### src/rtl/fetch_unit.sv
// Instruction fetch: PC register, combinational imem address, and a 2-entry
// {pc, inst} FIFO feeding decode over valid/ready; redirect flushes and reloads.
module fetch_unit #(
  parameter logic [31:0] RESET_PC  = 32'h0000_0000,
  parameter int          MEM_BYTES = 1024
) (
  input  logic        clk,
  input  logic        rst,
  output logic [31:0] imem_addr,
  input  logic [31:0] imem_data,
  input  logic        redirect_valid,
  input  logic [31:0] redirect_pc,
  output logic        out_valid,
  input  logic        out_ready,
  output logic [31:0] out_inst,
  output logic [31:0] out_pc
);
  localparam logic [31:0] PC_MASK = 32'(MEM_BYTES - 1);

  typedef struct packed {
    logic [31:0] pc;
    logic [31:0] inst;
  } entry_t;

  entry_t [1:0] ent;
  logic [31:0]  pc;
  logic [1:0]   count;
  logic         rd_ptr;
  logic         wr_ptr;
  logic         pop;
  logic         push;

  assign imem_addr = pc;
  assign out_valid = (count != 2'd0);
  assign out_inst  = out_valid ? ent[rd_ptr].inst : 32'h0;
  assign out_pc    = out_valid ? ent[rd_ptr].pc   : 32'h0;

  assign pop  = out_valid & out_ready;
  assign push = !redirect_valid & ((count < 2'd2) | pop);
  // With count==2 the tail slot is the head slot, which frees up on the same-cycle pop.
  assign wr_ptr = rd_ptr ^ count[0];

  always_ff @(posedge clk or posedge rst) begin
    if (rst) begin
      pc     <= RESET_PC;
      count  <= 2'd0;
      rd_ptr <= 1'b0;
    end else if (redirect_valid) begin
      pc     <= {redirect_pc[31:2], 2'b00} & PC_MASK;
      count  <= 2'd0;
      rd_ptr <= 1'b0;
    end else begin
      if (push) pc <= (pc + 32'd4) & PC_MASK;
      if (pop) rd_ptr <= ~rd_ptr;
      case ({push, pop})
        2'b10:   count <= count + 2'd1;
        2'b01:   count <= count - 2'd1;
        default: count <= count;
      endcase
    end
  end

  // Payload needs no reset; count gates visibility of stale entries.
  always_ff @(posedge clk) begin
    if (push) ent[wr_ptr] <= '{pc: pc, inst: imem_data};
  end
endmodule

### config.mk
export PLATFORM = asap7
export DESIGN_NAME = fetch_unit
export DESIGN_NICKNAME = d
export VERILOG_FILES = /design/src/rtl/fetch_unit.sv
export SDC_FILE = /design/constraint.sdc
export NUM_CORES = 1
export LEC_CHECK = 0
export BUFFER_PORTS_ARGS = -buffer_cell BUFx2_ASAP7_75t_R
export CORE_MARGIN = 1
export CORE_UTILIZATION = 30
export CORNER = WC
export DETAILED_ROUTE_END_ITERATION = 10
export GPL_TIMING_DRIVEN = 0
export PLACE_DENSITY = 0.51
export SKIP_CTS_REPAIR_TIMING = 1
export SLEW_MARGIN = 20
export SYNTH_ARGS = -nofsm -noshare
export SYNTH_HDL_FRONTEND = slang
export SYNTH_SLANG_ARGS = --single-unit
### constraint.sdc
# times in ps, capacitances in fF
create_clock -name clk -period 560 [get_ports clk]
set_input_delay 56 -clock clk [delete_from_list [all_inputs] [get_ports clk]]
set_output_delay 56 -clock clk [all_outputs]
set_load 5 [all_outputs]
# Word-level counts from Yosys, hierarchy flattened
# Cells that the tools add are included.
dict set report word_totals {
  regBits 163
  word_cells 40
}
dict set report op_classes {
  add_sub_neg 3
  n_lt_le_gt_ge 4
  n_eq_ne 2
  mux 13
  bitwise 5
  reduce_logical 6
}
# operator count
set ops {}
lappend ops {{$mux 64} 3}
lappend ops {{$bwmux 128} 1}
lappend ops {{$mux 32} 4}
lappend ops {{$demux 64 s1} 1}
lappend ops {{$add 10x3->10 const B} 1}
lappend ops {{$reduce_bool 2->1} 3}
lappend ops {{$lt 1x2->1 const B} 2}
lappend ops {{$pmux 2 s2} 1}
lappend ops {{$reduce_bool 3->1} 1}
lappend ops {{$add 2x1->2 const B} 1}
lappend ops {{$and 1x1->1} 2}
lappend ops {{$eq 2x1->1 const B} 1}
lappend ops {{$eq 2x2->1 const B} 1}
lappend ops {{$lt 2x2->1 const B} 1}
lappend ops {{$mux 1} 2}
lappend ops {{$mux 2} 1}
lappend ops {{$sub 2x1->2 const B} 1}
lappend ops {{$ge 1x1->1 const B} 1}
lappend ops {{$logic_and 1x1->1} 1}
lappend ops {{$logic_not 1->1} 1}
lappend ops {{$not 1->1} 1}
lappend ops {{$or 1x1->1} 1}
lappend ops {{$xor 1x1->1} 1}

# Longest topological paths before layout
# Gate-level depths: netlist (run 1).
dict set report depth {
  ltp_word 7
  ltp_mapped 6
  ltp_nobuf 4
}

# Worst setup path before layout (run 1)
# Ideal clock, no wire load.
dict set report synth_path {
  path_kind {register to output}
  from {reg rd_ptr}
  to {out out_pc[2]}
  t_arrival_ps 327.3
  slack_ps 176.7
  stages_incl_launch_ff 6
  n_path_buf 3
  cell_sequence {DFFASRHQNx1 > BUFx2 > BUFx2 > NAND2x1 > OA211x2 > BUFx2}
}
dict set report synth_between {
  elab_chain_len 3
}
# item line_no
set synth_lines {}
lappend synth_lines {{start, declared} 28} ;# logic rd_ptr;
lappend synth_lines {{start signal, assigned} 54} ;# if (pop) rd_ptr <= ~rd_ptr;
lappend synth_lines {{$mux 64 (implied by the code) (2 in a row)} 36} ;# assign out_pc = out_valid ? ent[rd_ptr].pc : 32'h0;
lappend synth_lines {{$mux 32} 36}
lappend synth_lines {{end, declared} 16} ;# output logic [31:0] out_pc
# Every way passes these cells. The select of a mux whose other input is x is not followed.

# Worst setup path after layout (run 1)
dict set report layout_path {
  from {reg rd_ptr}
  to {out out_inst[28]}
}
dict set report layout_between {
  elab_chain_len 3
}
# item line_no
set layout_lines {}
lappend layout_lines {{$mux 64 (2 in a row)} -}
lappend layout_lines {{$mux 32} 35} ;# assign out_inst = out_valid ? ent[rd_ptr].inst : 32'h0;
lappend layout_lines {{end, declared} 15} ;# output logic [31:0] out_inst,
# Every way passes these cells. The select of a mux whose other input is x is not followed.

==> impl.org, run 1 <==
** STA
- Based on the critical path, the design can be clocked at up to 1908 MHz.
- Hold violation count in the final report :: 0
- The max-slew violation total from the final report came to 0.
- Shortest clock period the worst path allows after layout :: 524.0 ps
- Clock Skew :: roughly 6 ps
- Relative slew margins :: a little over half
- Setup violations remaining at the end of the flow were counted as 0.
- Share of the clock period used by the worst path :: 93.58%
- Setup repair after global routing left no endpoint under its margin.
- Worst-case setup margin in the final layout :: around 36 ps
- Worst-Margin Slew :: approximately 150 ps

** Die
- Total die area :: 286.2 um^2
- Core Box Area :: 216.5 um^2
- Die boundary height :: 16.92 um
- around 170 I/O pins were placed.
- The initial utilization of the core area, before any placement, comes to 30.83%.
- The die is approximately 17 um wide.
- The initialized floorplan defines 54 standard-cell rows.

** Global route
- Maximum number of pins on one net before global-route repair :: 15
- Total GRT Usage :: 6.335%
- Global routing finished with a remaining overflow of 0.
- The first global-routing pass estimated 2267 um of wire.
- The number of global-route vias before repair was ~4,600.

** Synth
- For this run, the number of Yosys warnings is 1.
- Dominant cell type by area after synthesis :: DFFHQNx1
- A synthesized cell averages 0.1214 um^2.
- Sorting the synthesized cells by area gives the leading types as DFFHQNx1 (35%), BUFx2 (12%), AO21x1 (8.7%).
- Commonest cells in the netlist :: BUFx2 (108), DFFHQNx1 (80), AO21x1 (66)
- Ys async rst share :: 12.09%
- The cell area that synthesis handed to floorplanning was 66.75 um^2.
- Most common flop cell mapped by yosys :: DFFHQNx1
- Count of cell types in the netlist :: 28
- Synthesis inferred 91 register bits.
- The most common cell in the synthesized netlist is BUFx2.
- Area share of the largest cell type after synthesis :: 34.95%
- Sequential cell area fraction in the yosys report :: around two fifths
- In the synthesized netlist, the number of instances is 550.

** Clocking
- The tree is rooted in a BUFx4.
- TritonCTS clock tree :: done
- After clock tree synthesis, the clock-pin slew on the worst setup and hold paths is between 30 and 40 ps.
- Maximum level of the CTS H-tree :: 3
- At the later pin of the worst-skew pair, clock insertion delay measures about 94 ps.
- The clock net in this run drives a total of 91 sinks.
- CTS buffer count :: 9
- No sink is reached through more buffers than the 2 on the longest clock path.

** Final layout
- After routing the design area is 84.16 um^2.
- Share of layout cells above drive strength 1 :: 50.53%
- The area growth from synthesis to layout is 26.08%.
- 0 antenna diodes ended up in the layout.
- For this run, the post-layout net count is slightly above 800.

** Pwr
- VDD sags by at most about 0.0017 V.
- Power per cell area :: 6679 mW/mm^2
- Leakage :: 1.038 uW
- Total power draw :: 562.1 uW

** Drt
- Dividing the detail-routed wire length by the instance count gives between 1.5 and 2 um.
- Once detail routing completed, the nets flagged for antenna violations numbered 0.
- Residual DRC :: 0
- Number of DRC violations after detailed-routing iteration 0 :: 85
- For this run, the detailed router's first-pass iteration total came to 3.
- Total via count in the routed design :: 4,862
- After detailed routing, the total wire length is 1501 um.
- Average vias per placed instance :: 5.640

** Status
- The flow ran to the end, and the final reports show no timing, DRC or antenna violations.

** Critical path
- STA classifies the critical path endpoint as an output port.
- At the worst endpoint, the required time is about 500 ps.
- Crit Path Category :: flop to output port
- Along the worst path, the maximum fanout reaches 10.
- STA classifies the critical path startpoint as a flop.
- Signal arrival time at the worst endpoint :: 468 ps

** Job
- The tool flagged a number of max-cap violations equal to 0.

** Placed design
- In this run the tool buffered the top-level ports with 92 buffer cells.
- DP Wirelength :: 1108 um
- Placed Instance Area :: 79.10 um^2
- OpenSTA, run right after detailed placement, puts the worst setup slack at 112.2 ps.
- Final Wtd Congestion :: 0.5260

** Min path
- Worst hold path class :: input pin to flop
registers in the layout, indices dropped and copies added (netlist names):
signal	flops
count	2
ent	80
imem_addr	8
rd_ptr	1
per-layer routing:
layer	track usage, %	wire, um
M6	0	0
M3	12.42	716
M7	0	0
M2	13.59	611
M5	2.529	63
M4	2.456	110
cell type report:
class | count | area, um^2
sequential | 91 | 27.50
clock inverter | 1 | 0.1021
buffer | 122 | 9.667
multi-input combinational | 285 | 27.44
fill | 1152 | 132.4
inverter | 50 | 2.187
timing repair buffer | 131 | 9.550
tap | 108 | 3.149
tie | 59 | 2.581
clock buffer | 15 | 1.983
power breakdown:
group,switching [uW],leakage (uW),internal [uW]
Sequential,23.2,0.270,219
Clock,50.6,0.0378,53.0
Combinational,109,0.730,107
cell usage in the layout (no fill, tap or decap), types with 2 or more instances in the layout:
master       count
OR4x1            3
AO21x2           4
OA211x2         42
AND2x2          38
OR3x1            3
AO21x1          66
NOR2x1          35
DFFHQNx1        80
OR5x1            2
BUFx10           4
NAND2x1         56
OAI21x1          2
OA21x2          20
XNOR2x2          4
DFFASRHQNx1     11
BUFx6f           5
TIEHIx1         11
INVx1           50
XNOR2x1          3
AND3x1           2
BUFx3           12
BUFx2          235
TIELOx1         48
BUFx4            9
path summary, 6_finish.rpt:
check	cells after the start	start	endpoint	slack, ps
worst max-delay path	6	rd_ptr	out_inst[28]	36
worst min-delay path	3	redirect_pc[2]	imem_addr[2]	8
worst max register to register	6	count[1]	ent[40]	130
worst min register to register	2	ent[74]	ent[74]	96
max in group asynchronous	3	rst	imem_addr[9]	506
min in group asynchronous	3	rst	imem_addr[6]	15
cells by family (layout without fill, tap and decap cells):
kind of cell	Yosys count	after routing	share of synthesized area, %
flops	91	91	41.20
buf+inv	172	319	17.65
simple gates	141	141	18.63
xor+xnor	8	8	1.988
compound gates	136	136	20.40
other cells	2	59	0.1311
worst max-delay path: stages, from the launching register on:
cell and delay [ps]:
DFFASRHQNx1 106, BUFx3 54, BUFx3 57, NAND2x1 21, OA211x2 57, BUFx2 31, BUFx2 40
stage by stage:
step	setup TNS (ps)	cells	hold WS, ps	util, %
floorplan	0	607	63.64	-
detailed placement	0	807	91.00	36.53
global route	0	862	0.2248	38.87
CTS	-1.897	823	-20.20	37.49
global placement	0	807	90.89	36.53
finish	0	862	8.137	38.87
No activity file was read; power rests on OpenSTA's default activity.
==> run 2: changes to the inputs <==
--- a/config.mk
+++ b/config.mk
@@ -7,11 +7,11 @@
 export LEC_CHECK = 0
 export BUFFER_PORTS_ARGS = -buffer_cell BUFx2_ASAP7_75t_R
 export CORE_MARGIN = 1
-export CORE_UTILIZATION = 30
+export CORE_UTILIZATION = 57
 export CORNER = WC
 export DETAILED_ROUTE_END_ITERATION = 10
 export GPL_TIMING_DRIVEN = 0
-export PLACE_DENSITY = 0.51
+export PLACE_DENSITY_LB_ADDON = 0.08
 export SKIP_CTS_REPAIR_TIMING = 1
 export SLEW_MARGIN = 20
 export SYNTH_ARGS = -nofsm -noshare
==> impl.org, run 2 (synthesis gave the netlist of run 1 again) <==
** Status
- The flow ran to the end, and the final reports show no timing, DRC or antenna violations.

** Die
- After floorplanning, the core was sized to cover 113.2 um^2.
- Total die area :: 164.4 um^2
- Effective utilization at floorplan :: 58.99%
- During I/O placement, the number of pins put on the boundary was 165.
- Std-Cell Rows :: 39
- Die boundary height :: approximately 13 um
- Die outline width :: 12.82 um

** Min path
- Hold depth :: 3
- Worst hold path class :: input pin to flop
- Worst min-delay path endpoint :: imem_addr[8]
- Start point of the worst min-delay path :: redirect_pc[8]

** Critical path
- STA classifies the critical path startpoint as a flop.
- Crit Path Category :: flop to output port
- Reg-to-reg critical path endpoint :: ent[40]
- The worst setup path is captured at an output port.
- R2R setup slack :: 145 ps
- Max FO, Critical Path :: 10
- STA puts the critical path data required time at a little over 500 ps.
- Signal arrival time at the worst endpoint :: 474 ps
- Measured in cells, the most critical reg-to-reg path has a length of 6.
- Crit Reg-Reg Startpoint :: count[1]

** STA
- Worst-Margin Slew :: 146.1 ps
- Dividing the final minimum period by the clock period gives 94.61%.
- Unrepaired setup endpoints after global routing :: no
- Sum of negative setup slack :: 0 ps
- Shortest clock period the worst path allows after layout :: 529.8 ps
- Relative slew margins :: between 50% and 60%
- On the final layout, the worst clock skew is 5.677 ps.
- Number of pins exceeding their max-slew limit in the final report :: 0
- Final setup viols :: 0
- Highest achievable clock rate :: 1888 MHz
- The final hold violation count came to 0.

** Final layout
- At the end of the flow, the number of nets in the layout was 813.
- Most common cell after layout, fill and taps aside :: BUFx2
- The library cells used most frequently in the layout, excluding fill and tap cells, are BUFx2 (234), DFFHQNx1 (80), AO21x1 (66), NAND2x1 (57), INVx1 (50).
- In the final layout, the share of cells above drive strength 1 is between 50% and 60%.
- Counting flops per register, the top entry is ent.
- Number of antenna diodes :: 0
- Relative to the synthesized area, the layout overhead comes to 23.44%.
- Number of flip-flops under the largest register name :: 80

** Pwr
- IR Drop Worst-Case VDD :: 0.003404 V
- Total power for the finished layout comes to ~540 uW.
- Dividing total power by cell area gives a power density of 6552 mW/mm^2.
- Leakage :: 1.019 uW

** Drt
- Dividing the detail-routed wire length by the instance count gives 1.557 um.
- First-pass iteration count of the detailed router :: 3
- Number of nets still failing antenna checks after routing :: 0
- In the routed design, unresolved DRC markers number 0.
- After detailed routing, the number of vias per cell comes to between 5 and 6.
- Total via count in the routed design :: 4,861
- Post-Route WL :: approximately 1300 um
- Number of DRC violations after detailed-routing iteration 0 :: 112

** Global route
- Total congestion overflow :: 0
- The first global-routing pass estimated 2061 um of wire.
- The number of global-route vias before repair is 4,754.
- Total GRT Usage :: 9.650%
- Maximum number of pins on one net before global-route repair :: 14

** Clocking
- The tree built by TritonCTS fans out to 91 sinks.
- Maximum level of the CTS H-tree :: 3
- TritonCTS built the clock tree.
- In this run, CTS created clock tree buffers numbering 9.
- Clock root buffer :: BUFx4
- Maximum clock insertion buffer count :: 2
- Clock-pin slew of the registers on the worst-case setup and hold paths :: between 30 and 40 ps
- Clock insertion delay at the later pin of the skew report :: 92 ps

** Job
- Max-cap violations in this run came to 0.

** Placed design
- Detailed placement ended at an HPWL of a little under 1000 um.
- At the end of routability-driven placement, the weighted congestion stood at 0.5225.
- PortBufs :: 92
[run 2: changes by cell type in the layout (fill, tap and decap cells not counted), sizes merged]
cell and delta:
BUF -4
[run 2: where the power goes]
group	switching [uW]	internal, uW	total, uW
Combinational	108	106	215
Sequential	23.3	219	243
Clock	47.7	34.9	82.6
[run 2: area by class of cell]
cell class,count,area (um^2)
plain buffers,122,9.652
clock buffers,15,1.487
clock inverters,1,0.07290
fillers,642,30.76
inverters,50,2.187
multi-input cells,285,27.38
flip-flops and latches,91,27.50
well taps,78,2.274
tie cells,59,2.581
repair buffers,127,9.258
[run 2: metal layers]
metal | part of all wire (%) | wire length (um) | track usage, % | vias to the layer above
M7 | 0 | 0 | 0 | -
M6 | 0 | 0 | 0 | 0
M5 | 5.4 | 69 | 3.787 | 0
M4 | 9.7 | 125 | 3.692 | 92
M3 | 49 | 634 | 19.02 | 267
M2 | 36 | 460 | 20.81 | 2501
M1 | - | - | - | 2001
[run 2: worst max-delay path by stage]
stage | slack (ps) | cells after the start | start | end
6_report | 30 | 6 | rd_ptr | out_inst[29]
3_3_place_gp | 124 | 6 | rd_ptr | out_inst[27]
5_1_grt | 7 | 5 | count[1] | out_inst[23]
4_1_cts | 12 | 6 | rd_ptr | out_inst[29]
3_5_place_dp | 121 | 6 | rd_ptr | out_pc[6]
2_1_floorplan | 177 | 5 | rd_ptr | out_pc[2]
[run 2: stage by stage]
stage                     setup WS (ps)  instances  hold WS [ps]  area, um^2  utilization, %
after detailed placement          120.6        777         92.24       78.22           69.13
after floorplan                   176.7        607         63.64       69.24               -
after global placement            124.2        777         90.80       78.22           69.13
final                             30.21        828         9.746       82.39           72.81
after CTS                         11.93        793        -14.95       79.78           70.51
after global routing              7.339        828         2.292       82.39           72.81
[run 2: worst max-delay path, cell delays in order (launching register included)]
cell	delay [ps]
DFFASRHQNx1	105
BUFx2	61
BUFx3	60
NAND2x1	21
OA211x2	57
BUFx2	31
BUFx2	41
==> run 3: changes to the inputs <==
--- a/config.mk
+++ b/config.mk
@@ -9,9 +9,11 @@
 export CORE_MARGIN = 1
 export CORE_UTILIZATION = 57
 export CORNER = WC
+export CTS_BUF_LIST = BUFx8_ASAP7_75t_R BUFx16f_ASAP7_75t_R
 export DETAILED_ROUTE_END_ITERATION = 10
 export GPL_TIMING_DRIVEN = 0
-export PLACE_DENSITY_LB_ADDON = 0.08
+export MAX_ROUTING_LAYER = M5
+export PLACE_DENSITY = 0.94
 export SKIP_CTS_REPAIR_TIMING = 1
 export SLEW_MARGIN = 20
 export SYNTH_ARGS = -nofsm -noshare
==> impl.org, run 3 (synthesis gave the netlist of run 1 again) <==
** STA
- Setup repair after global routing left no endpoint under its margin.
- Subtracting the final worst setup slack from the clock period gives around 530 ps.
- Headroom to the max-slew limit came out at 55.02%.
- The final hold violation count is 0.
- For this run, the top clock speed supported by timing is 1874 MHz.
- Clock Skew :: between 5 and 6 ps
- Final-layout worst hold slack :: 6.473 ps
- Dividing the final minimum period by the clock period gives 95.31%.
- Sum of negative setup slack :: 0 ps
- Setup violations remaining at the end of the flow were counted as 0.
- The max-slew violation total from the final report was 0.
- Worst-Margin Slew :: 143.9 ps

** Pwr
- Leakage :: 0.9996 uW
- IR Drop Worst-Case VDD :: approximately 0.0046 V
- Power per cell area :: around 7000 mW/mm^2

** Critical path
- Signal arrival time at the worst endpoint :: 478 ps
- The critical path goes through BUFx2 > BUFx2 > NAND2x1 > OA211x2 > BUFx2 > BUFx2.
- The worst setup path is launched from a flop.
- CP Capture Type :: output port
- Of all nets on the critical path, the largest fanout is 10.
- Largest stage delay on the critical path :: ~110 ps
- The slowest stage of the critical path belongs to the cell DFFASRHQNx1.
- The setup path with the least slack is of type flop to output port.
- For the worst setup path, the data required time is 504 ps.
- The cell that appears most often on the critical path is BUFx2.

** Placed design
- At the end of routability-driven placement, the weighted congestion stood at 0.5474.
- In this run the cell area measured after placement is 78.22 um^2.
- During placement, the flow inserted port buffers numbering between 90 and 100.
- DP Wirelength :: between 1000 and 1500 um

** Job
- Max-cap violations :: 0

** Drt
- Once detail routing completed, the nets flagged for antenna violations numbered 0.
- Average vias per placed instance :: 6.068
- DR WL M3 :: 631 um
- After the first detailed-routing iteration, the DRC count stood at 117.
- Dividing the detail-routed wire length by the instance count gives 1.667 um.
- Summed over all nets, wire length on M4 after detailed routing comes to 118 um.
- The pre-antenna-repair detailed-routing pass consisted of 3 iterations.
- Residual DRC :: 0
- After detailed routing, the total wire length is 1322 um.
- For this block, the via count after detailed routing is 4,812.
- In the final routing, the length of wire on M2 measures around 500 um.

** Clocking
- Maximum clock insertion buffer count :: 2
- Clock-pin slew of the registers on the worst-case setup and hold paths :: around 27 ps
- CTS built an H-tree with a depth of 3.
- TritonCTS clock tree :: done
- CTS buffer count :: 9
- Clock root buffer :: BUFx8
- At the later pin of the worst-skew pair, clock insertion delay measures 78 ps.
- CTS saw 91 sinks.

** Final layout
- Commonest cells after routing, fill and taps aside :: BUFx2 (200), DFFHQNx1 (80), AO21x1 (66), NAND2x1 (57), INVx1 (50)
- From synthesis to final layout, the design area changed by 20.53%.
- Register area :: 27.50 um^2
- ent holds more flip-flops than any other register.
- Area of combinational cells with multiple inputs :: approximately 27 um^2
- Number of flip-flops under the largest register name :: 80
- Most common cell after layout, fill and taps aside :: BUFx2
- Share of layout cells above drive strength 1 :: 47.69%
- Fill count :: 602
- For this run, the post-layout net count is around 780.
- The finished cells cover a little over 80 um^2.
- The number of antenna diodes in the final layout is 0.

** Die
- Number of I/O pins :: 165
- The floorplan has 39 rows.
- Core Box Area :: 113.2 um^2
- Effective utilization at floorplan :: 58.99%
- Die outline width :: 12.82 um
- The floorplan step defined a die boundary enclosing roughly 160 um^2.
- Die boundary height :: 12.82 um

** Global route
- Global routing finished with a remaining overflow of 0.
- Via count of the first global-routing pass :: around 4,800
- Maximum number of pins on one net before global-route repair :: 16
- Wire length of the first global-routing pass :: 2137 um
- In the global route stage, overall resource usage came out at 12.96%.

** Status
- Run status :: finished clean

** Min path
- Worst hold path class :: input pin to flop
[run 3: worst max-delay path, delay by kind of cell, from the launching register on]
| family | cells | cell delay [ps] |
|---|---|---|
| buffers and inverters | 4 | 208 |
| flip-flops | 1 | 105 |
| AO/OA/AOI/OAI | 1 | 58 |
| AND/OR/NAND/NOR | 1 | 24 |
[run 3: stage by stage]
step | power (uW) | setup WS (ps) | std cells | util (%)
2_1_floorplan | 422.7 | 176.7 | 607 | -
3_3_place_gp | 456.1 | 122.1 | 777 | 69.13
3_5_place_dp | 460.8 | 117.4 | 777 | 69.13
4_1_cts | 562.7 | 28.64 | 793 | 71.10
5_1_grt | 578.8 | 14.91 | 793 | 71.10
6_report | 561.6 | 26.27 | 793 | 71.10
[run 3: worst paths after layout]
| check | slack (ps) | start | endpoint | depth (start not counted) |
|---|---|---|---|---|
| worst min register to register | 97 | ent[75] | ent[75] | 2 |
| worst max register to register | 141 | count[1] | ent[40] | 6 |
| worst min-delay path | 6 | redirect_pc[7] | imem_addr[7] | 2 |
| worst max-delay path | 26 | rd_ptr | out_inst[9] | 6 |
| max in group asynchronous | 516 | rst | imem_addr[9] | 2 |
| min in group asynchronous | 9 | rst | imem_addr[2] | 2 |
[run 3: power by group]
| part | leakage, uW | internal [uW] | total [uW] | switching (uW) |
|---|---|---|---|---|
| Clock | 0.0404 | 51.3 | 105 | 53.4 |
| Combinational | 0.689 | 104 | 213 | 109 |
| Sequential | 0.270 | 220 | 244 | 23.6 |
| Total | 1.00 | 375 | 562 | 186 |
[run 3: final cells by class]
| type | instances | share of cell area [%] |
|---|---|---|
| Sequential cell | 91 | 34.18 |
| Multi-Input combinational cell | 285 | 34.03 |
| Buffer | 122 | 11.92 |
| Timing Repair Buffer | 92 | 8.336 |
| Tie cell | 59 | 3.208 |
| Tap cell | 78 | 2.827 |
| Inverter | 50 | 2.718 |
| Clock buffer | 10 | 2.175 |
| Clock inverter | 6 | 0.5980 |
[run 3: metal layers]
| layer | vias up | global-route usage, % | share of wire (%) |
|---|---|---|---|
| M2 | 2448 | 22.18 | 38 |
| M1 | 1931 | - | - |
| M7 | - | - | 0 |
| M6 | 0 | - | 0 |
| M5 | 0 | 4.715 | 5.7 |
| M3 | 339 | 19.80 | 48 |
| M4 | 94 | 1.967 | 8.9 |
